Note: the PDK is modified. The flow below ran on ASAP7 with modified .lib files, in which the cells' delays, pin capacitances and power were randomly rescaled. The results are therefore not those of the original ASAP7. The other PDK files (.lef, .gds, wire RC) are unchanged.

[src/rtl/smi_master.sv]
// MDIO/SMI clause-22 master: serialises one 64-bit management frame per
// accepted command on MDC/MDIO and returns read data plus a turnaround error.
module smi_master #(
   parameter int unsigned CLK_DIV = 10
) (
   input  logic        wb_clk_i,
   input  logic        rst_n,
   input  logic        cmd_valid,
   output logic        cmd_ready,
   input  logic        cmd_we,
   input  logic [4:0]  cmd_phy_addr,
   input  logic [4:0]  cmd_reg_addr,
   input  logic [15:0] cmd_wdata,
   output logic        rsp_valid,
   output logic [15:0] rsp_rdata,
   output logic        rsp_err,
   output logic        busy,
   output logic        MDC,
   output logic        mdio_o,
   output logic        mdio_oe,
   input  logic        mdio_i
);

   localparam int unsigned DIV_W = 8;
   localparam int unsigned BIT_W = 6;

   localparam logic [DIV_W-1:0] DIV_LAST = DIV_W'(CLK_DIV - 1);

   // bit indices of frame landmarks
   localparam logic [BIT_W-1:0] BIT_HDR  = 6'd32;
   localparam logic [BIT_W-1:0] BIT_TA0  = 6'd46;
   localparam logic [BIT_W-1:0] BIT_TA1  = 6'd47;
   localparam logic [BIT_W-1:0] BIT_DATA = 6'd48;
   localparam logic [BIT_W-1:0] BIT_LAST = 6'd63;

   localparam logic [1:0] ST_IDLE  = 2'd0;
   localparam logic [1:0] ST_SHIFT = 2'd1;
   localparam logic [1:0] ST_DONE  = 2'd2;

   logic [1:0]       state_q, state_d;
   logic [DIV_W-1:0] div_q, div_d;
   logic [BIT_W-1:0] bit_q, bit_d, bit_nx;
   logic             we_q, we_d;
   logic [31:0]      frame_q, frame_d;   // bits 32..63 of the frame, MSB first
   logic [15:0]      sh_q, sh_d;
   logic             err_q, err_d;
   logic             mdc_q, mdc_d;
   logic             mdio_o_q, mdio_o_d;
   logic             mdio_oe_q, mdio_oe_d;
   logic             rsp_valid_q, rsp_valid_d;
   logic [15:0]      rsp_rdata_q, rsp_rdata_d;
   logic             rsp_err_q, rsp_err_d;
   logic             busy_q, busy_d;
   logic             cmd_ready_q, cmd_ready_d;

   assign bit_nx = bit_q + 6'd1;

   // drive value of frame bit k: preamble ones, then the latched header/data
   function automatic logic frame_bit(input logic [BIT_W-1:0] k, input logic [31:0] f);
      if (k < BIT_HDR) return 1'b1;
      return f[5'(BIT_LAST - k)];
   endfunction

   // next-state and registered-output computation
   always_comb begin
      state_d     = state_q;
      div_d       = div_q;
      bit_d       = bit_q;
      we_d        = we_q;
      frame_d     = frame_q;
      sh_d        = sh_q;
      err_d       = err_q;
      mdc_d       = mdc_q;
      mdio_o_d    = mdio_o_q;
      mdio_oe_d   = mdio_oe_q;
      rsp_valid_d = 1'b0;
      rsp_rdata_d = rsp_rdata_q;
      rsp_err_d   = rsp_err_q;
      busy_d      = busy_q;
      cmd_ready_d = cmd_ready_q;
      case (state_q)
         ST_IDLE: begin
            mdc_d       = 1'b0;
            mdio_o_d    = 1'b1;
            mdio_oe_d   = 1'b0;
            cmd_ready_d = 1'b1;
            busy_d      = 1'b0;
            if (cmd_valid && cmd_ready_q) begin
               state_d     = ST_SHIFT;
               div_d       = '0;
               bit_d       = '0;
               we_d        = cmd_we;
               frame_d     = {2'b01, cmd_we ? 2'b01 : 2'b10, cmd_phy_addr, cmd_reg_addr,
                              cmd_we ? 2'b10 : 2'b11, cmd_we ? cmd_wdata : 16'hFFFF};
               sh_d        = '0;
               err_d       = 1'b0;
               mdio_o_d    = 1'b1;
               mdio_oe_d   = 1'b1;
               cmd_ready_d = 1'b0;
               busy_d      = 1'b1;
            end
         end
         ST_SHIFT: begin
            if (div_q != DIV_LAST) begin
               div_d = div_q + 8'd1;
            end else begin
               div_d = '0;
               if (!mdc_q) begin
                  // end of low phase: raise MDC and sample the PHY on reads
                  mdc_d = 1'b1;
                  if (!we_q) begin
                     if (bit_q == BIT_TA1 && mdio_i) err_d = 1'b1;
                     if (bit_q >= BIT_DATA) sh_d = {sh_q[14:0], mdio_i};
                  end
               end else begin
                  mdc_d = 1'b0;
                  if (bit_q == BIT_LAST) begin
                     state_d     = ST_DONE;
                     mdio_o_d    = 1'b1;
                     mdio_oe_d   = 1'b0;
                     rsp_valid_d = 1'b1;
                     rsp_rdata_d = we_q ? 16'h0000 : sh_q;
                     rsp_err_d   = !we_q && err_q;
                  end else begin
                     bit_d     = bit_nx;
                     mdio_o_d  = frame_bit(bit_nx, frame_q);
                     mdio_oe_d = we_q || (bit_nx < BIT_TA0);
                  end
               end
            end
         end
         ST_DONE: begin
            state_d     = ST_IDLE;
            cmd_ready_d = 1'b1;
            busy_d      = 1'b0;
         end
         default: state_d = ST_IDLE;
      endcase
   end

   // state and output registers
   always_ff @(posedge wb_clk_i or negedge rst_n) begin
      if (!rst_n) begin
         state_q     <= ST_IDLE;
         div_q       <= '0;
         bit_q       <= '0;
         we_q        <= 1'b0;
         frame_q     <= '0;
         sh_q        <= '0;
         err_q       <= 1'b0;
         mdc_q       <= 1'b0;
         mdio_o_q    <= 1'b1;
         mdio_oe_q   <= 1'b0;
         rsp_valid_q <= 1'b0;
         rsp_rdata_q <= '0;
         rsp_err_q   <= 1'b0;
         busy_q      <= 1'b0;
         cmd_ready_q <= 1'b1;
      end else begin
         state_q     <= state_d;
         div_q       <= div_d;
         bit_q       <= bit_d;
         we_q        <= we_d;
         frame_q     <= frame_d;
         sh_q        <= sh_d;
         err_q       <= err_d;
         mdc_q       <= mdc_d;
         mdio_o_q    <= mdio_o_d;
         mdio_oe_q   <= mdio_oe_d;
         rsp_valid_q <= rsp_valid_d;
         rsp_rdata_q <= rsp_rdata_d;
         rsp_err_q   <= rsp_err_d;
         busy_q      <= busy_d;
         cmd_ready_q <= cmd_ready_d;
      end
   end

   assign cmd_ready = cmd_ready_q;
   assign rsp_valid = rsp_valid_q;
   assign rsp_rdata = rsp_rdata_q;
   assign rsp_err   = rsp_err_q;
   assign busy      = busy_q;
   assign MDC       = mdc_q;
   assign mdio_o    = mdio_o_q;
   assign mdio_oe   = mdio_oe_q;

endmodule

[config.mk]
export PLATFORM = asap7
export DESIGN_NAME = smi_master
export DESIGN_NICKNAME = d
export VERILOG_FILES = /design/src/rtl/smi_master.sv
export SDC_FILE = /design/constraint.sdc
export NUM_CORES = 1
export LEC_CHECK = 0
export BUFFER_PORTS_ARGS = -buffer_cell BUFx2_ASAP7_75t_R
export CAP_MARGIN = 20
export CORE_MARGIN = 1
export CORE_UTILIZATION = 45
export CORNER = TC
export CTS_CLUSTER_SIZE = 14
export DETAILED_ROUTE_END_ITERATION = 16
export PLACE_DENSITY = 0.68
export SKIP_CTS_REPAIR_TIMING = 1
export SLEW_MARGIN = 20
export SYNTH_ARGS = -nofsm -noshare
export SYNTH_HDL_FRONTEND = slang
export SYNTH_SLANG_ARGS = --single-unit
export TC_NLDM_LIB_FILES = /design/modified/asap7sc7p5t_AO_RVT_TT_nldm_211120.lib /design/modified/asap7sc7p5t_INVBUF_RVT_TT_nldm_220122.lib /design/modified/asap7sc7p5t_OA_RVT_TT_nldm_211120.lib /design/modified/asap7sc7p5t_SIMPLE_RVT_TT_nldm_211120.lib /design/modified/asap7sc7p5t_SEQ_RVT_TT_nldm_220123.lib
[constraint.sdc]
# times in ps, capacitances in fF
create_clock -name wb_clk_i -period 310 [get_ports wb_clk_i]
set_input_delay 46.5 -clock wb_clk_i [delete_from_list [all_inputs] [get_ports wb_clk_i]]
set_output_delay 46.5 -clock wb_clk_i [all_outputs]
set_load 2 [all_outputs]
[asap7_excerpts/config.mk]
# From asap7/config.mk (excerpt)
# The design's config.mk overrides what is set with ?=.
export DONT_USE_CELLS          = *x1p*_ASAP7* *xp*_ASAP7*
export DONT_USE_CELLS          += SDF* ICG*
export IO_PLACER_H             ?= M4
export IO_PLACER_V             ?= M5
export PLACE_DENSITY ?= 0.60
export MIN_ROUTING_LAYER       ?= M2
export MIN_CLK_ROUTING_LAYER   ?= M4
export MAX_ROUTING_LAYER       ?= M7
[asap7_excerpts/tech.lef]
# From asap7/lef/asap7_tech_1x_201209.lef (excerpt)
LAYER M2
  TYPE ROUTING ;
  DIRECTION HORIZONTAL ;
  WIDTH 0.018 ;
  PITCH 0.045 0.036 ;
END M2
LAYER M3
  TYPE ROUTING ;
  DIRECTION VERTICAL ;
  PITCH 0.036 ;
  WIDTH 0.018 ;
END M3
LAYER M4
  TYPE ROUTING ;
  DIRECTION HORIZONTAL ;
  PITCH 0.048 ;
  WIDTH 0.024 ;
END M4
LAYER M5
  TYPE ROUTING ;
  DIRECTION VERTICAL ;
  PITCH 0.048 ;
  WIDTH 0.024 ;
END M5
LAYER M6
  TYPE ROUTING ;
  DIRECTION HORIZONTAL ;
  PITCH 0.064 ;
  WIDTH 0.032 ;
END M6
LAYER M7
  TYPE ROUTING ;
  DIRECTION VERTICAL ;
  PITCH 0.064 ;
  WIDTH 0.032 ;
  TYPE ROUTING ;
  DIRECTION VERTICAL ;
END M7
# From asap7/lef/asap7sc7p5t_28_R_1x_220121a.lef (excerpt)
SITE asap7sc7p5t
  CLASS CORE ;
  SIZE 0.054 BY 0.270 ;
END asap7sc7p5t
[asap7_excerpts/setRC.tcl]
# From asap7/setRC.tcl (excerpt)
# kohm/um and fF/um, for estimates until the routed wires are extracted.
set_layer_rc -layer M2 -resistance 4.62311E-02 -capacitance 1.84542E-01
set_layer_rc -layer M3 -resistance 3.63251E-02 -capacitance 1.53955E-01
set_layer_rc -layer M4 -resistance 2.03083E-02 -capacitance 1.89434E-01
set_layer_rc -layer M5 -resistance 1.93005E-02 -capacitance 1.71593E-01
set_layer_rc -layer M6 -resistance 1.18619E-02 -capacitance 1.76146E-01
set_layer_rc -layer M7 -resistance 1.25311E-02 -capacitance 1.47030E-01
set_wire_rc -signal -resistance 3.23151E-02 -capacitance 1.73323E-01
set_wire_rc -clock -resistance 5.13971E-02 -capacitance 1.44549E-01
[asap7_excerpts/modified/cells.lib]
/* modified .lib (not the original values) */
/* An excerpt, not the whole library; the values are the modified ones that the flow read. It holds,
   for a selection of cell families, the type with the most instances after synthesis (run 1). It
   also covers part of the worst setup path after layout (run 1). Delay tables are given for some
   arcs of that path, cut to the rows and columns near its slews and loads. Where several tables fit
   an arc's edges, the slowest sets its delay; tables that set no delay on this path are left out.
   Further tables are examples, with their first few index points only. All files have the units and
   conditions of the first. Everything else is left out. */
/* /design/modified/asap7sc7p5t_AO_RVT_TT_nldm_211120.lib (modified) */
library (asap7sc7p5t_AO_RVT_TT_nldm_211120) {
  delay_model : table_lookup;
  capacitive_load_unit (1,ff);
  leakage_power_unit : "1pW";
  time_unit : "1ps";
  voltage_unit : "1V";
  nom_voltage : 0.7;
  lu_table_template (delay_template_7x7_x1) {
    variable_1 : input_net_transition;
    variable_2 : total_output_net_capacitance;
  }
  power_lut_template (power_template_7x7_x1) {
    variable_1 : input_transition_time;
    variable_2 : total_output_net_capacitance;
  }
  cell (AO21x1_ASAP7_75t_R) {
    area : 0.08748;
    leakage_power () {
      value : 191.706;
    }
    pin (Y) {
      direction : output;
      function : "(A1 * A2) + (B)";
      timing () {
        related_pin : "B";
        timing_sense : positive_unate;
        timing_type : combinational;
        when : "(!A1 * A2)";
        cell_rise (delay_template_7x7_x1) {
          index_1 ("10, 20");
          index_2 ("0.72, 1.44");
          values ( \
            "12.4117, 14.8842", \
            "14.7864, 17.2665" \
          );
        }
      }
      internal_power () {
        related_pin : "B";
        when : "(!A1 * !A2)";
        rise_power (power_template_7x7_x1) {
          index_1 ("5, 10");
          index_2 ("0.72, 1.44");
          values ( \
            "0.0929862, 0.0967159", \
            "0.089159, 0.092678" \
          );
        }
      }
    }
    pin (A1) {
      direction : input;
      capacitance : 0.700592;
    }
    pin (A2) {
      direction : input;
      capacitance : 0.718225;
    }
    pin (B) {
      direction : input;
      capacitance : 0.719129;
    }
  }
}
/* /design/modified/asap7sc7p5t_INVBUF_RVT_TT_nldm_220122.lib (modified) */
library (asap7sc7p5t_INVBUF_RVT_TT_nldm_211120) {
  lu_table_template (delay_template_7x7_x1) {
    variable_1 : input_net_transition;
    variable_2 : total_output_net_capacitance;
  }
  cell (BUFx2_ASAP7_75t_R) {
    area : 0.0729;
    leakage_power () {
      value : 248.295;
    }
    pin (Y) {
      direction : output;
      function : "A";
    }
    pin (A) {
      direction : input;
      capacitance : 0.475508;
    }
  }
  cell (BUFx6f_ASAP7_75t_R) {
    area : 0.1458;
    pin (Y) {
      direction : output;
      function : "A";
      timing () {
        related_pin : "A";
        timing_sense : positive_unate;
        timing_type : combinational;
        cell_fall (delay_template_7x7_x1) {
          index_1 ("20, 40");
          index_2 ("2.88, 5.76");
          values ( \
            "26.1503, 28.879", \
            "33.5467, 36.4108" \
          );
        }
      }
    }
    pin (A) {
      direction : input;
      capacitance : 1.07055;
    }
  }
  cell (INVx1_ASAP7_75t_R) {
    area : 0.04374;
    leakage_power () {
      value : 70.5991;
    }
    pin (Y) {
      direction : output;
      function : "!A";
      timing () {
        related_pin : "A";
        timing_sense : negative_unate;
        timing_type : combinational;
        cell_rise (delay_template_7x7_x1) {
          index_1 ("5, 10, 20");
          index_2 ("0.72, 1.44");
          values ( \
            "6.21643, 8.85712", \
            "7.82942, 10.4543", \
            "10.4339, 13.7417" \
          );
        }
      }
    }
    pin (A) {
      direction : input;
      capacitance : 0.551736;
    }
  }
}
/* /design/modified/asap7sc7p5t_OA_RVT_TT_nldm_211120.lib (modified) */
library (asap7sc7p5t_OA_RVT_TT_nldm_211120) {
  lu_table_template (delay_template_7x7_x1) {
    variable_1 : input_net_transition;
    variable_2 : total_output_net_capacitance;
  }
  cell (OA211x2_ASAP7_75t_R) {
    area : 0.11664;
    pin (Y) {
      direction : output;
      function : "(A1 * B * C) + (A2 * B * C)";
      timing () {
        related_pin : "B";
        timing_sense : positive_unate;
        timing_type : combinational;
        when : "(A1 * A2 * C)";
        cell_fall (delay_template_7x7_x1) {
          index_1 ("5, 10, 20");
          index_2 ("2.88, 5.76, 11.52");
          values ( \
            "41.0541, 47.8036, 59.0455", \
            "42.922, 49.6317, 60.87", \
            "46.367, 53.1221, 64.3709" \
          );
        }
      }
    }
    pin (A1) {
      direction : input;
      capacitance : 0.473449;
    }
    pin (A2) {
      direction : input;
      capacitance : 0.501401;
    }
    pin (B) {
      direction : input;
      capacitance : 0.381998;
    }
    pin (C) {
      direction : input;
      capacitance : 0.39232;
    }
  }
  cell (OA21x2_ASAP7_75t_R) {
    area : 0.10206;
    leakage_power () {
      value : 288.072;
    }
    pin (Y) {
      direction : output;
      function : "(A1 * B) + (A2 * B)";
    }
    pin (A1) {
      direction : input;
      capacitance : 0.538043;
    }
    pin (A2) {
      direction : input;
      capacitance : 0.567344;
    }
    pin (B) {
      direction : input;
      capacitance : 0.555474;
    }
  }
}
/* /design/modified/asap7sc7p5t_SIMPLE_RVT_TT_nldm_211120.lib (modified) */
library (asap7sc7p5t_SIMPLE_RVT_TT_nldm_211120) {
  lu_table_template (delay_template_7x7_x1) {
    variable_1 : input_net_transition;
    variable_2 : total_output_net_capacitance;
  }
  power_lut_template (power_template_7x7_x1) {
    variable_1 : input_transition_time;
    variable_2 : total_output_net_capacitance;
  }
  cell (AND3x1_ASAP7_75t_R) {
    area : 0.08748;
    leakage_power () {
      value : 182.376;
    }
    pin (Y) {
      direction : output;
      function : "(A * B * C)";
      timing () {
        related_pin : "A";
        timing_sense : positive_unate;
        timing_type : combinational;
        cell_rise (delay_template_7x7_x1) {
          index_1 ("5, 10, 20");
          index_2 ("0.72, 1.44");
          values ( \
            "26.5029, 31.0796", \
            "28.0708, 32.7047", \
            "31.5388, 36.0395" \
          );
        }
      }
      internal_power () {
        related_pin : "C";
        rise_power (power_template_7x7_x1) {
          index_1 ("5, 10");
          index_2 ("0.72, 1.44, 2.88");
          values ( \
            "0.116341, 0.121416, 0.126871", \
            "0.112515, 0.117358, 0.122845" \
          );
        }
      }
    }
    pin (A) {
      direction : input;
      capacitance : 0.536677;
    }
    pin (B) {
      direction : input;
      capacitance : 0.503244;
    }
    pin (C) {
      direction : input;
      capacitance : 0.502584;
    }
  }
  cell (NAND2x1_ASAP7_75t_R) {
    area : 0.08748;
    leakage_power () {
      value : 179.734;
    }
    pin (Y) {
      direction : output;
      function : "(!A) + (!B)";
      timing () {
        related_pin : "A";
        timing_sense : negative_unate;
        timing_type : combinational;
        cell_rise (delay_template_7x7_x1) {
          index_1 ("5, 10, 20");
          index_2 ("0.72, 1.44");
          values ( \
            "8.30168, 10.673", \
            "9.674, 12.1232", \
            "12.6006, 15.0036" \
          );
        }
      }
    }
    pin (A) {
      direction : input;
      capacitance : 1.30704;
    }
    pin (B) {
      direction : input;
      capacitance : 1.30724;
    }
  }
  cell (NOR2x1_ASAP7_75t_R) {
    area : 0.08748;
    leakage_power () {
      value : 87.8072;
    }
    pin (Y) {
      direction : output;
      function : "(!A * !B)";
      timing () {
        related_pin : "B";
        timing_sense : negative_unate;
        timing_type : combinational;
        cell_rise (delay_template_7x7_x1) {
          index_1 ("10, 20");
          index_2 ("0.72, 1.44");
          values ( \
            "7.38222, 9.67434", \
            "9.3312, 12.0272" \
          );
        }
      }
    }
    pin (A) {
      direction : input;
      capacitance : 0.901224;
    }
    pin (B) {
      direction : input;
      capacitance : 0.915462;
    }
  }
  cell (OR3x1_ASAP7_75t_R) {
    area : 0.08748;
    leakage_power () {
      value : 126.447;
    }
    pin (Y) {
      direction : output;
      function : "(A) + (B) + (C)";
    }
    pin (A) {
      direction : input;
      capacitance : 0.567849;
    }
    pin (B) {
      direction : input;
      capacitance : 0.53094;
    }
    pin (C) {
      direction : input;
      capacitance : 0.531214;
    }
  }
  cell (OR4x1_ASAP7_75t_R) {
    area : 0.10206;
    pin (Y) {
      direction : output;
      function : "(A) + (B) + (C) + (D)";
      timing () {
        related_pin : "D";
        timing_sense : positive_unate;
        timing_type : combinational;
        cell_fall (delay_template_7x7_x1) {
          index_1 ("20, 40");
          index_2 ("1.44, 2.88");
          values ( \
            "41.0104, 47.2118", \
            "44.2067, 50.3767" \
          );
        }
      }
    }
    pin (A) {
      direction : input;
      capacitance : 0.572328;
    }
    pin (B) {
      direction : input;
      capacitance : 0.529781;
    }
    pin (C) {
      direction : input;
      capacitance : 0.525866;
    }
    pin (D) {
      direction : input;
      capacitance : 0.544543;
    }
  }
  cell (TIEHIx1_ASAP7_75t_R) {
    area : 0.04374;
    leakage_power () {
      value : 1.63091;
    }
    pin (H) {
      direction : output;
      function : "1";
    }
  }
  cell (XNOR2x2_ASAP7_75t_R) {
    area : 0.16038;
    leakage_power () {
      value : 421.036;
    }
    pin (Y) {
      direction : output;
      function : "(A * B) + (!A * !B)";
      timing () {
        related_pin : "A";
        timing_sense : positive_unate;
        timing_type : combinational;
        when : "B";
        cell_rise (delay_template_7x7_x1) {
          index_1 ("5, 10, 20");
          index_2 ("1.44, 2.88");
          values ( \
            "18.0987, 21.1532", \
            "19.053, 22.107", \
            "20.911, 23.9549" \
          );
        }
      }
    }
    pin (A) {
      direction : input;
      capacitance : 1.06992;
    }
    pin (B) {
      direction : input;
      capacitance : 1.03438;
    }
  }
}
/* /design/modified/asap7sc7p5t_SEQ_RVT_TT_nldm_220123.lib (modified) */
library (asap7sc7p5t_SEQ_RVT_TT_nldm_220123) {
  lu_table_template (delay_template_7x7) {
    variable_1 : input_net_transition;
    variable_2 : total_output_net_capacitance;
  }
  power_lut_template (passive_power_template_7x1) {
    variable_1 : input_transition_time;
  }
  cell (DFFASRHQNx1_ASAP7_75t_R) {
    area : 0.37908;
    leakage_power () {
      value : 294.326;
    }
    pin (QN) {
      direction : output;
      function : "IQN";
      timing () {
        related_pin : "CLK";
        timing_sense : non_unate;
        timing_type : rising_edge;
        cell_fall (delay_template_7x7) {
          index_1 ("20, 40");
          index_2 ("1.44, 2.88");
          values ( \
            "65.7456, 75.1984", \
            "71.6372, 81.0929" \
          );
        }
      }
    }
    pin (CLK) {
      direction : input;
      capacitance : 0.425867;
      internal_power () {
        when : "(!D * !RESETN * !SETN * !QN)";
        rise_power (passive_power_template_7x1) {
          index_1 ("5, 10, 20");
          values ( \
            "0.331097, 0.327494, 0.321443" \
          );
        }
      }
    }
    pin (D) {
      direction : input;
      capacitance : 0.516745;
    }
    pin (RESETN) {
      direction : input;
      capacitance : 0.680607;
    }
    pin (SETN) {
      direction : input;
      capacitance : 0.993094;
    }
    ff (IQN,IQNN) {
      clear : "!SETN";
      clocked_on : "CLK";
      next_state : "!D";
      preset : "!RESETN";
    }
  }
}
# results with the modified .lib
# Yosys cells after proc, flatten, opt, wreduce, memory -nomap -nowiden
# Index checks and enable logic that the tools add are counted.
dict set report totals {
  reg_bits 88
  in_bits 31
}
dict set report op_classes {
  n_addsub 3
  order_cmp 4
  n_eq_ne 14
  mux 57
  bitwise 1
  n_reduce_logical 17
}
# cell count
set ops {}
lappend ops {{16-bit 2-to-1 mux} 7}
lappend ops {{16-bit one-hot mux with 2 select lines} 1}
lappend ops {{1-bit 2-to-1 mux} 28}
lappend ops {{6-bit 2-to-1 mux} 4}
lappend ops {{2-bit != test, second input constant} 9}
lappend ops {{8-bit 2-to-1 mux} 2}
lappend ops {{8-bit one-hot mux with 2 select lines} 1}
lappend ops {{6-bit == test, second input constant} 2}
lappend ops {{6-bit < comparator, second input constant} 2}
lappend ops {{1-bit one-hot mux with 2 select lines} 6}
lappend ops {{6-bit one-hot mux with 2 select lines} 1}
lappend ops {{6-bit AND reduction} 2}
lappend ops {{2-bit 2-to-1 mux} 5}
lappend ops {{8-bit by 1-bit adder with 8-bit output, second input constant} 1}
lappend ops {{8-bit by 4-bit != test with 1-bit output, second input constant} 1}
lappend ops {{4-bit AND reduction} 2}
lappend ops {{6-bit by 1-bit adder with 6-bit output, second input constant} 1}
lappend ops {{6-bit greater-or-equal comparator, second input constant} 1}
lappend ops {{5-bit by 6-bit < comparator with 1-bit output, second input constant} 1}
lappend ops {{2-bit AND reduction} 3}
lappend ops {{1-bit binary-select mux with 5-bit select} 1}
lappend ops {{5-bit AND reduction} 1}
lappend ops {{5-bit subtractor, first input constant} 1}
lappend ops {{2-bit one-hot mux with 2 select lines} 1}
lappend ops {{other kinds (9)} 12}

# Logic depth before layout (Yosys ltp)
# Gate-level depths: netlist (run 1).
dict set report depth {
  depth_word 12
  depth_mapped 8
  depth_no_buf 6
}

# Least setup slack after synthesis (run 1)
# Ideal clock, no wire load.
dict set report synth_path {
  kind {flip-flop to flip-flop}
  from {reg div_q[3]}
  to {reg rsp_err_q (netlist: rsp_err)}
  setup_time_ps 19.2
  arrival_ps 312.1
  required_ps 290.8
  slack_ps -21.3
  stages_incl_launch_ff 8
  path_buffers 1
  period_less_slack_ps 331.3
  path_cell_list {DFFASRHQNx1 -> INVx1 -> AND4x1 -> AND5x1 -> AND5x2 -> BUFx6f -> AND3x1 -> AO21x2}
}
dict set report synth_via {
  elab_chain_cells 3
}
# item line
set synth_lines {}
lappend synth_lines {{from (decl)} 41} ;# logic [DIV_W-1:0] div_q, div_d;
lappend synth_lines {{from (signal assigned)} 161} ;# div_q <= div_d;
lappend synth_lines {{8-bit by 4-bit != test with 1-bit output} 104} ;# if (div_q != DIV_LAST) begin
lappend synth_lines {{1-bit NOT (no source line)} -}
lappend synth_lines {{4-bit AND reduction (no source line)} -}
lappend synth_lines {{to (signal assigned)} 172} ;# rsp_err_q <= rsp_err_d;
lappend synth_lines {{to (decl)} 52} ;# logic rsp_err_q, rsp_err_d;
# Every way passes these cells.
# A chain may end at the register's enable or synchronous reset.

# Final worst setup path (run 1)
dict set report layout_path {
  from {reg bit_q[0]}
  to {reg bit_q[5]}
}
dict set report layout_via {
  elab_chain_cells 5
  elab_cells_between_ends 8
  classes_between {add/sub: 1; eq/ne: 2; mux: 4; reduce/logical: 1}
}
# item line
set layout_lines {}
lappend layout_lines {{from (decl)} 42} ;# logic [BIT_W-1:0] bit_q, bit_d, bit_nx;
lappend layout_lines {{from (signal assigned)} 162} ;# bit_q <= bit_d;
lappend layout_lines {{6-bit by 1-bit adder with 6-bit output} 56} ;# assign bit_nx = bit_q + 6'd1;
lappend layout_lines {{6-bit 2-to-1 mux} 117} ;# if (bit_q == BIT_LAST) begin
lappend layout_lines {{6-bit 2-to-1 mux} 108} ;# if (!mdc_q) begin
lappend layout_lines {{6-bit 2-to-1 mux} 104}
lappend layout_lines {{6-bit one-hot mux with 2 select lines} 81} ;# case (state_q)
# Parallel ways exist; a longest one is shown, timed or not. The select of a mux whose other input is x is not followed.

# Cells and area after synthesis (run 1), for the excerpt's cell types
# lib_cell count area_um2
set synth_cell_usage {}
lappend synth_cell_usage {INVx1 89 3.893}
lappend synth_cell_usage {DFFASRHQNx1 85 32.222}
lappend synth_cell_usage {AND3x1 57 4.986}
lappend synth_cell_usage {AO21x1 51 4.461}
lappend synth_cell_usage {BUFx2 19 1.385}
lappend synth_cell_usage {NAND2x1 18 1.575}
lappend synth_cell_usage {OA21x2 17 1.735}
lappend synth_cell_usage {NOR2x1 14 1.225}
lappend synth_cell_usage {OR3x1 12 1.050}
lappend synth_cell_usage {OA211x2 9 1.050}
lappend synth_cell_usage {XNOR2x2 3 0.481}
lappend synth_cell_usage {BUFx6f 3 0.437}
lappend synth_cell_usage {OR4x1 3 0.306}
lappend synth_cell_usage {TIEHIx1 1 0.044}
lappend synth_cell_usage {{types not in the excerpt (15)} 86 9.287}
lappend synth_cell_usage {total 467 64.137}

# Worst setup path after layout (run 1), arc by arc
# Loads are pin plus wire capacitance. Wire resistance can move a delay away from a plain table lookup.
dict set report layout_launch {
  kind {flip-flop to flip-flop}
  launch_clk_at_ps 79.7
}
# lib_cell pins edges wire_delay_in_ps input_transition_ps output_load_fF cell_delay_ps out_arrival_ps
set layout_arcs {}
lappend layout_arcs {DFFASRHQNx1 CLK->QN rise->fall 0.0 30.8 2.86 78.0 157.8}
lappend layout_arcs {OR4x1 D->Y fall->fall 0.4 40.0 2.83 50.0 208.1}
lappend layout_arcs {OR3x1 A->Y fall->fall 0.5 27.6 1.51 33.4 242.1}
lappend layout_arcs {OA21x2 A2->Y fall->fall 0.2 17.2 0.47 26.3 268.6}
lappend layout_arcs {OA211x2 B->Y fall->fall 0.0 8.7 7.35 52.0 320.6}
lappend layout_arcs {BUFx6f A->Y fall->fall 0.4 38.2 4.34 34.2 355.2}
lappend layout_arcs {NOR2x1 B->Y fall->rise 0.3 13.3 1.13 9.4 364.9}
lappend layout_arcs {AO21x1 B->Y rise->rise 0.1 16.5 0.93 14.6 379.6}
dict set report layout_capture {
  arrival_ps 379.7
  required_ps 373.1
  slack_ps -6.6
}

# results with the modified .lib
==> results.py, run 1 <==
metrics = {
    "die": {
        "chipHeight_um": 13.9,
        "rows": 43,
        "dieWidth_um": 13.9,
        "coreArea_um2": 138,
        "dieArea_um2": 194,
        "pin_count": 54,
        "start_util_pct": 46.5,
    },
    "grt": {
        "grt_max_degree": 41,
        "track_usage_pct": 8.09,
        "grt_pass1_vias": 4413,
        "grt_pass1_wl_um": 2030,
        "globalRouteOverflowTotal": 0,
    },
    "cells_and_area": {
        "drive_above_1_share_pct": 30.3,
        "areaGrowthSynthToFinish_pct": 24.3,
        "nNetsFinal": 676,
        "final_util_pct": 57.8,
        "antenna_cells": 0,
        "fin_area_um2": 79.8,
    },
    "cts": {
        "cts.sinks": 85,
        "cts_tree": "built",
        "clk_pin_slew_ps": 31,
        "numCtsBuffers": 9,
        "cts_root_buffer": "BUFx4",
        "cts_max_level": 3,
        "cts_buffer_depth": 2,
        "clock_latency_ps": 80,
    },
    "detailed_routing": {
        "drtIter0Drc": 110,
        "wl_per_cell_um": 1.73,
        "ant_nets": 0,
        "num_vias": 4758,
        "drc": 0,
        "drt_pass1_iterations": 4,
        "post_drt_via_cell_ratio": 6.46,
        "wirelength_um": 1270,
    },
    "timing": {
        "fin_hold_ws_ps": 1.45,
        "rsz0062_at_grt": "true",
        "slew_headroom_pct": 51.2,
        "min_period_ps": 317,
        "fin_crit_sh_pct": 102,
        "fmax_ghz": 3.16,
        "finClkSkew_ps": 4.91,
        "setup_viol": 2,
        "hold_violations": 0,
        "slew_viol_final": 0,
        "worstMarginPinSlew_ps": 156,
        "setup_slack_ps": -6.65,
    },
    "placed_design": {
        "postPlaceCellArea_um2": 75.7,
        "routabilityCongestion": 0.566,
        "portBuffers": 53,
        "place_hpwl_um": 899,
    },
    "outcome": {
        "violations": "setup timing",
        "status": "finished with violations",
    },
    "power": {
        "cellPowerDensity_mw_per_mm2": 14800,
        "irDropWorstVdd_mv": 5.31,
        "p_leak_nw": 93.4,
        "power_mw": 1.18,
    },
    "yosys": {
        "synth_cells": 467,
        "postSynthAreaPerCell_um2": 0.137,
        "ys_types": 29,
        "synth-seq-cells": 85,
        "synth_area_um2": 64.1,
        "synth_warnings": 1,
        "synth_seq_area_share_pct": 50.2,
    },
    "setup_path": {
        "worstSetupEndpointType": "register",
        "worst-setup-path-type": "reg -> reg",
        "crit_chain": "OR4x1, OR3x1, OA21x2, OA211x2, BUFx6f, NOR2x1, AO21x1",
        "critPathSlowestCell": "DFFASRHQNx1",
        "worst_ep_arrival_time_ps": 380,
        "cp_top_family": "compound AO/OA/AOI/OAI gates",
        "start_kind": "register",
        "path_buf_inv": 1,
        "required_ps": 373,
        "slowest_delay_ps": 78,
        "r2r_slack_ps": -7,
        "critPathMaxFanout": 8,
    },
    "run": {
        "drv_cap": 0,
    },
    "worst_hold_path": {
        "min_path_type": "in -> async",
    },
}
cell type report:
type,instances,area (um2)
fillers,768,58.2
flip-flops and latches,85,32.2
multi-input cells,265,26.3
repair buffers,109,9.01
inverters,90,4.01
tie cells,85,3.72
well taps,86,2.51
clock buffers,12,1.63
clock inverters,4,0.321
Yosys cell counts:
cell type | n | area, um2
AND4x1 | 6 | 0.612
BUFx3 | 6 | 0.525
OA21x2 | 17 | 1.74
OA211x2 | 9 | 1.05
INVx3 | 1 | 0.0729
AND3x1 | 57 | 4.99
XNOR2x2 | 3 | 0.481
AOI21x1 | 19 | 2.22
OAI22x1 | 1 | 0.146
AND2x4 | 1 | 0.146
DFFASRHQNx1 | 85 | 32.2
AND5x2 | 1 | 0.292
INVx1 | 89 | 3.89
BUFx6f | 3 | 0.437
OR3x1 | 12 | 1.05
OR4x1 | 3 | 0.306
AND5x1 | 2 | 0.233
AO32x1 | 8 | 0.933
TIEHIx1 | 1 | 0.0437
OA22x2 | 1 | 0.146
OAI21x1 | 7 | 0.816
NAND2x1 | 18 | 1.57
NOR2x1 | 14 | 1.22
OR2x2 | 6 | 0.525
AND2x2 | 15 | 1.31
AO221x1 | 2 | 0.292
AO21x1 | 51 | 4.46
BUFx2 | 19 | 1.39
AO21x2 | 10 | 1.02
cell families after synthesis:
kind of cell    count (synthesis)  synth area share (%)
other cells                     1                0.0682
compound gates                125                  20.0
buf+inv                       118                  9.84
simple gates                  135                  19.1
flops                          85                  50.2
xor+xnor                        3                 0.750
flip-flops by register name (all words and copies together), names as in the netlist, 2 cells and up:
name       flops
rsp_rdata     16
div_q          8
bit_q          6
state_q        2
frame_q       29
sh_q          16
worst reg2reg max path: cells and delay by family, from the launching register on:
| family | cells | stage delay (ps) |
|---|---|---|
| simple gates | 3 | 94 |
| flops | 1 | 78 |
| compound gates | 3 | 93 |
| buf+inv | 1 | 35 |
routing by layer:
| layer | wire (um) | GRT usage, % | part of all wire (%) | vias up |
|---|---|---|---|---|
| M1 | - | - | - | 1815 |
| M2 | 476 | 18.1 | 37 | 2645 |
| M3 | 643 | 16.2 | 50 | 261 |
| M4 | 113 | 2.44 | 8.9 | 37 |
| M5 | 41 | 2.95 | 3.2 | 0 |
| M6 | 0 | 0 | 0 | 0 |
| M7 | 0 | 0 | 0 | - |
power by group:
group	switching [mW]	internal, mW	total (mW)
logic	0.235	0.231	0.465
clock network	0.107	0.0906	0.198
registers	0.0616	0.456	0.518
total	0.404	0.778	1.18
placed cells by master (no fill, tap or decap), types with 2 or more instances in the layout:
| master | count |
|---|---|
| INVx3 | 4 |
| OR4x1 | 3 |
| AND2x2 | 13 |
| NOR2x1 | 13 |
| AO221x1 | 2 |
| NAND2x1 | 18 |
| INVx2 | 3 |
| BUFx3 | 33 |
| INVx1 | 86 |
| OR3x1 | 12 |
| AND4x1 | 5 |
| XNOR2x2 | 3 |
| AND2x4 | 3 |
| AO21x2 | 10 |
| BUFx6f | 8 |
| OR2x2 | 6 |
| DFFASRHQNx1 | 85 |
| AND5x2 | 3 |
| BUFx4 | 9 |
| OA211x2 | 10 |
| OAI21x1 | 7 |
| TIEHIx1 | 85 |
| AND3x1 | 57 |
| OA21x2 | 17 |
| AO32x1 | 8 |
| AOI21x1 | 19 |
| AO21x1 | 51 |
| BUFx2 | 69 |
path summary, 6_finish.rpt:
| path | from | endpoint | cells past startpoint |
|---|---|---|---|
| worst min register to register | frame_q[0] | frame_q[0] | 1 |
| min in group wb_clk_i | cmd_wdata[14] | frame_q[14] | 4 |
| worst max register to register | bit_q[0] | bit_q[5] | 7 |
| worst max-delay path | bit_q[0] | bit_q[5] | 7 |
| worst min-delay path | rst_n | rsp_rdata[1] | 2 |
| max in group asynchronous | rst_n | bit_q[1] | 3 |
stage by stage:
stage | setup TNS (ps) | worst slack (ps) | std cells
6_report | -6.86 | -6.65 | 736
5_1_grt | -42.8 | -14.9 | 736
4_1_cts | -36.7 | -9.35 | 713
3_5_place_dp | -5.40 | -3.68 | 697
3_3_place_gp | 0 | 0.421 | 697
2_1_floorplan | -54.5 | -4.12 | 551
Power figures use the tool's default switching activity.
==> inputs of run 2 (changes only) <==
GPL_TIMING_DRIVEN = 0   (was unset)
SETUP_SLACK_MARGIN = 5.0   (was unset)
# results with the modified .lib
==> results.py, run 2 (synthesis gave the netlist of run 1 again) <==
metrics = {
    "outcome": {
        "status": "finished with violations",
        "violations": "setup timing",
    },
    "setup_path": {
        "worst-setup-path-type": "reg -> reg",
        "start_kind": "register",
        "worst_ep_arrival_time_ps": 400,
        "critPathMaxFanout": 10,
        "worstSetupEndpointType": "register",
        "required_ps": 373,
    },
    "cells_and_area": {
        "fin_area_um2": 82.2,
        "seq_area_um2": 32.2,
        "num-fill-cells": 758,
        "layout.cells.non_filler": 753,
        "antenna_cells": 0,
        "nNetsFinal": 693,
        "drive_above_1_share_pct": 32.7,
        "largest_reg_flops": 29,
        "final_common_cell": "INVx1",
        "most-common-layout-cells": "86 x INVx1, 85 x DFFASRHQNx1, 85 x TIEHIx1, 78 x BUFx2, 56 x AND3x1",
        "final_util_pct": 59.6,
        "largest-register": "frame_q",
        "areaGrowthSynthToFinish_pct": 28.1,
        "multiInputGateArea_um2": 26.3,
    },
    "timing": {
        "slew_viol_final": 0,
        "fmax_ghz": 2.96,
        "slew_headroom_pct": 76.5,
        "worstMarginPinSlew_ps": 75.2,
        "setup_viol": 41,
        "fin_hold_ws_ps": 7.08,
        "finClkSkew_ps": 5.01,
        "min_period_ps": 337,
        "rsz0062_at_grt": "true",
        "hold_violations": 0,
        "fin_crit_sh_pct": 109,
        "setup_slack_ps": -27.3,
        "setup_tns_ps": -839,
    },
    "die": {
        "dieArea_um2": 194,
        "pin_count": 54,
        "chipHeight_um": 13.9,
        "start_util_pct": 46.5,
        "coreArea_um2": 138,
        "rows": 43,
        "dieWidth_um": 13.9,
    },
    "detailed_routing": {
        "drtIter0Drc": 138,
        "drc": 0,
        "ant_nets": 0,
        "wl_m4_um": 122,
        "wirelength_m2_um": 461,
        "wl_per_cell_um": 1.67,
        "wirelength_um": 1260,
        "drt_pass1_iterations": 4,
        "post_drt_via_cell_ratio": 6.28,
        "num_vias": 4728,
        "wl_m3_um": 627,
    },
    "grt": {
        "track_usage_pct": 7.87,
        "grt_max_degree": 39,
        "grt_pass1_wl_um": 1980,
        "grt_pass1_vias": 4251,
        "globalRouteOverflowTotal": 0,
    },
    "placed_design": {
        "portBuffers": 52,
        "routabilityCongestion": 0.545,
        "postPlaceCellArea_um2": 75.5,
        "place_hpwl_um": 894,
        "dp_cells": 691,
    },
    "power": {
        "irDropWorstVdd_mv": 5.75,
        "cellPowerDensity_mw_per_mm2": 14400,
        "p_leak_nw": 104,
    },
    "cts": {
        "cts_buffer_depth": 2,
        "numCtsBuffers": 9,
        "cts_root_buffer": "BUFx4",
        "cts_max_level": 3,
        "clk_pin_slew_ps": 31,
        "cts_tree": "built",
        "clock_latency_ps": 80,
        "cts.sinks": 85,
    },
    "run": {
        "drv_cap": 0,
    },
    "worst_hold_path": {
        "min_path_type": "in -> async",
    },
}
run 2: through the flow:
stage,setup slack [ps],power (mW)
final,-27.3,1.18
after global routing,-32.1,1.22
after floorplan,-4.10,0.879
after CTS,-33.7,1.13
after global placement,-22.4,0.943
after detailed placement,-23.6,0.950
run 2: metal layers:
metal / track usage [%] / part of all wire, %
M5: 2.98 / 3.6
M2: 17.3 / 37
M3: 15.9 / 50
M4: 2.44 / 9.7
M6: 0 / 0
M7: 0 / 0
run 2: layout make-up:
type	instances	area share, %
Inverter	90	4.88
Multi-Input combinational cell	264	32.1
Clock inverter	4	0.408
Buffer	28	3.76
Sequential cell	85	39.2
Tap cell	86	3.05
Timing Repair Buffer	99	10.3
Tie cell	85	4.52
Clock buffer	12	1.76
run 2: worst paths after layout:
kind,startpoint,endpoint,slack (ps),cells past startpoint
worst min-delay path,rst_n,rsp_rdata[0],7,3
worst min register to register,frame_q[9],frame_q[9],57,1
min in group wb_clk_i,cmd_wdata[14],frame_q[14],8,4
worst max register to register,div_q[3],sh_q[3],-27,8
max in group asynchronous,rst_n,mdio_o,211,4
worst max-delay path,div_q[3],sh_q[3],-27,8
run 2: where the power goes:
group | switching [mW] | total, mW | internal, mW
Combinational | 0.237 | 0.482 | 0.245
Sequential | 0.0623 | 0.519 | 0.456
Clock | 0.105 | 0.182 | 0.0773
Total | 0.404 | 1.18 | 0.779
run 2: critical path: stages, from the launching register on:
cell and delay, ps:
DFFASRHQNx1 75, INVx2 16, BUFx6f 22, AND4x2 45, AND4x1 46, OA211x2 38
BUFx6f 28, AND3x1 33, AO21x1 15
==> inputs of run 3 (changes only) <==
SETUP_SLACK_MARGIN = 50.0   (was 5.0)
# results with the modified .lib
==> results.py, run 3 (synthesis gave the netlist of run 1 again) <==
metrics = {
    "outcome": {
        "status": "finished with violations",
        "violations": "setup timing",
    },
    "timing": {
        "setup_slack_ps": -20.1,
        "finClkSkew_ps": 5.42,
        "worstMarginPinSlew_ps": 76.5,
        "min_period_ps": 330,
        "fin_crit_sh_pct": 106,
        "fmax_ghz": 3.03,
        "hold_violations": 0,
        "fin_hold_ws_ps": 5.31,
        "slew_headroom_pct": 76.1,
        "slew_viol_final": 0,
        "rsz0062_at_grt": "true",
        "setup_viol": 37,
    },
    "grt": {
        "grt_pass1_wl_um": 1980,
        "track_usage_pct": 7.93,
        "grt_pass1_vias": 4247,
        "globalRouteOverflowTotal": 0,
        "grt_max_degree": 42,
    },
    "placed_design": {
        "dp_slack_ps": -26.0,
        "postPlaceCellArea_um2": 75.9,
        "routabilityCongestion": 0.539,
        "dp_cells": 691,
        "place_hpwl_um": 895,
        "portBuffers": 52,
    },
    "cts": {
        "cts_root_buffer": "BUFx4",
        "cts.sinks": 85,
        "numCtsBuffers": 9,
        "clk_pin_slew_ps": 27,
        "cts_buffer_depth": 2,
        "cts_max_level": 3,
        "cts_tree": "built",
        "clock_latency_ps": 79,
    },
    "detailed_routing": {
        "num_vias": 4812,
        "highest_layer": "M6",
        "wirelength_m2_um": 489,
        "drc": 0,
        "wl_per_cell_um": 1.69,
        "drtIter0Drc": 145,
        "post_drt_via_cell_ratio": 6.25,
        "ant_nets": 0,
        "wl_m3_um": 664,
        "wl_m4_um": 102,
        "drt_pass1_iterations": 4,
        "wirelength_um": 1300,
    },
    "cells_and_area": {
        "largest-register": "frame_q",
        "most-common-layout-cells": "85 x DFFASRHQNx1, 85 x TIEHIx1, 85 x INVx1, 77 x BUFx2, 51 x AND3x1",
        "final_util_pct": 61.9,
        "num-fill-cells": 752,
        "layout.cells.non_filler": 770,
        "multiInputGateArea_um2": 27.3,
        "nNetsFinal": 712,
        "antenna_cells": 0,
        "fin_area_um2": 85.4,
        "largest_reg_flops": 29,
        "seq_area_um2": 32.2,
        "drive_above_1_share_pct": 35.4,
        "areaGrowthSynthToFinish_pct": 33.1,
    },
    "power": {
        "combinationalPowerShare_pct": 42.5,
        "p_switching_mw": 0.404,
        "irDropWorstVdd_mv": 5.56,
        "power.share.clock_pct": 13.9,
        "cellPowerDensity_mw_per_mm2": 13900,
        "switching_share_pct": 34.0,
        "intPower_mw": 0.784,
        "seqPwrFrac_pct": 43.6,
        "p_leak_nw": 118,
    },
    "die": {
        "coreArea_um2": 138,
        "dieWidth_um": 13.9,
        "start_util_pct": 46.5,
        "pin_count": 54,
        "dieArea_um2": 194,
        "rows": 43,
        "chipHeight_um": 13.9,
    },
    "setup_path": {
        "start_kind": "register",
        "worst-setup-path-type": "reg -> reg",
        "worstSetupEndpointType": "register",
        "worst_ep_arrival_time_ps": 393,
        "critPathMaxFanout": 7,
        "required_ps": 373,
    },
    "run": {
        "drv_cap": 0,
    },
    "worst_hold_path": {
        "min_path_type": "in -> reg",
    },
}
## run 3: cell type report
| type | count | area share, % |
|---|---|---|
| well taps | 86 | 2.94 |
| repair buffers | 118 | 12.3 |
| flip-flops and latches | 85 | 37.8 |
| tie cells | 85 | 4.36 |
| clock inverters | 1 | 0.0854 |
| inverters | 90 | 4.71 |
| plain buffers | 28 | 4.29 |
| clock buffers | 13 | 1.62 |
| multi-input cells | 264 | 31.9 |
## run 3: final timing paths
kind | cells after the start | slack (ps) | start | to
max | 6 | -20 | div_q[4] | rsp_err
min | 3 | 5 | cmd_phy_addr[4] | frame_q[27]
max reg2reg | 6 | -20 | div_q[4] | rsp_err
min reg2reg | 1 | 57 | frame_q[29] | frame_q[29]
max in group asynchronous | 4 | 211 | rst_n | cmd_ready
min in group asynchronous | 3 | 7 | rst_n | rsp_rdata[0]
## run 3: worst max-delay path: stages (launching register included)
cell	delay, ps
DFFASRHQNx1	83
AND4x1	49
AND5x2	43
AND5x2	56
BUFx6f	33
AND3x1	33
AO21x2	16
## run 3: layer usage
layer | vias up | GRT usage (%)
M1 | 1879 | -
M2 | 2614 | 17.8
M3 | 274 | 15.9
M4 | 42 | 2.34
M5 | 3 | 2.89
M6 | 0 | 0
M7 | - | 0
## run 3: power by group through the flow
stage	clock, mW	combinational (mW)	sequential [mW]
2_1_floorplan	0	0.358	0.523
3_3_place_gp	0	0.414	0.531
3_5_place_dp	0	0.420	0.532
4_1_cts	0.166	0.421	0.521
5_1_grt	0.176	0.527	0.522
6_report	0.165	0.505	0.518
## run 3: through the flow
step           power, mW  setup TNS, ps
4_1_cts             1.11           -744
2_1_floorplan      0.881          -53.3
3_5_place_dp       0.952           -527
3_3_place_gp       0.945           -484
6_report            1.19           -460
5_1_grt             1.23           -725
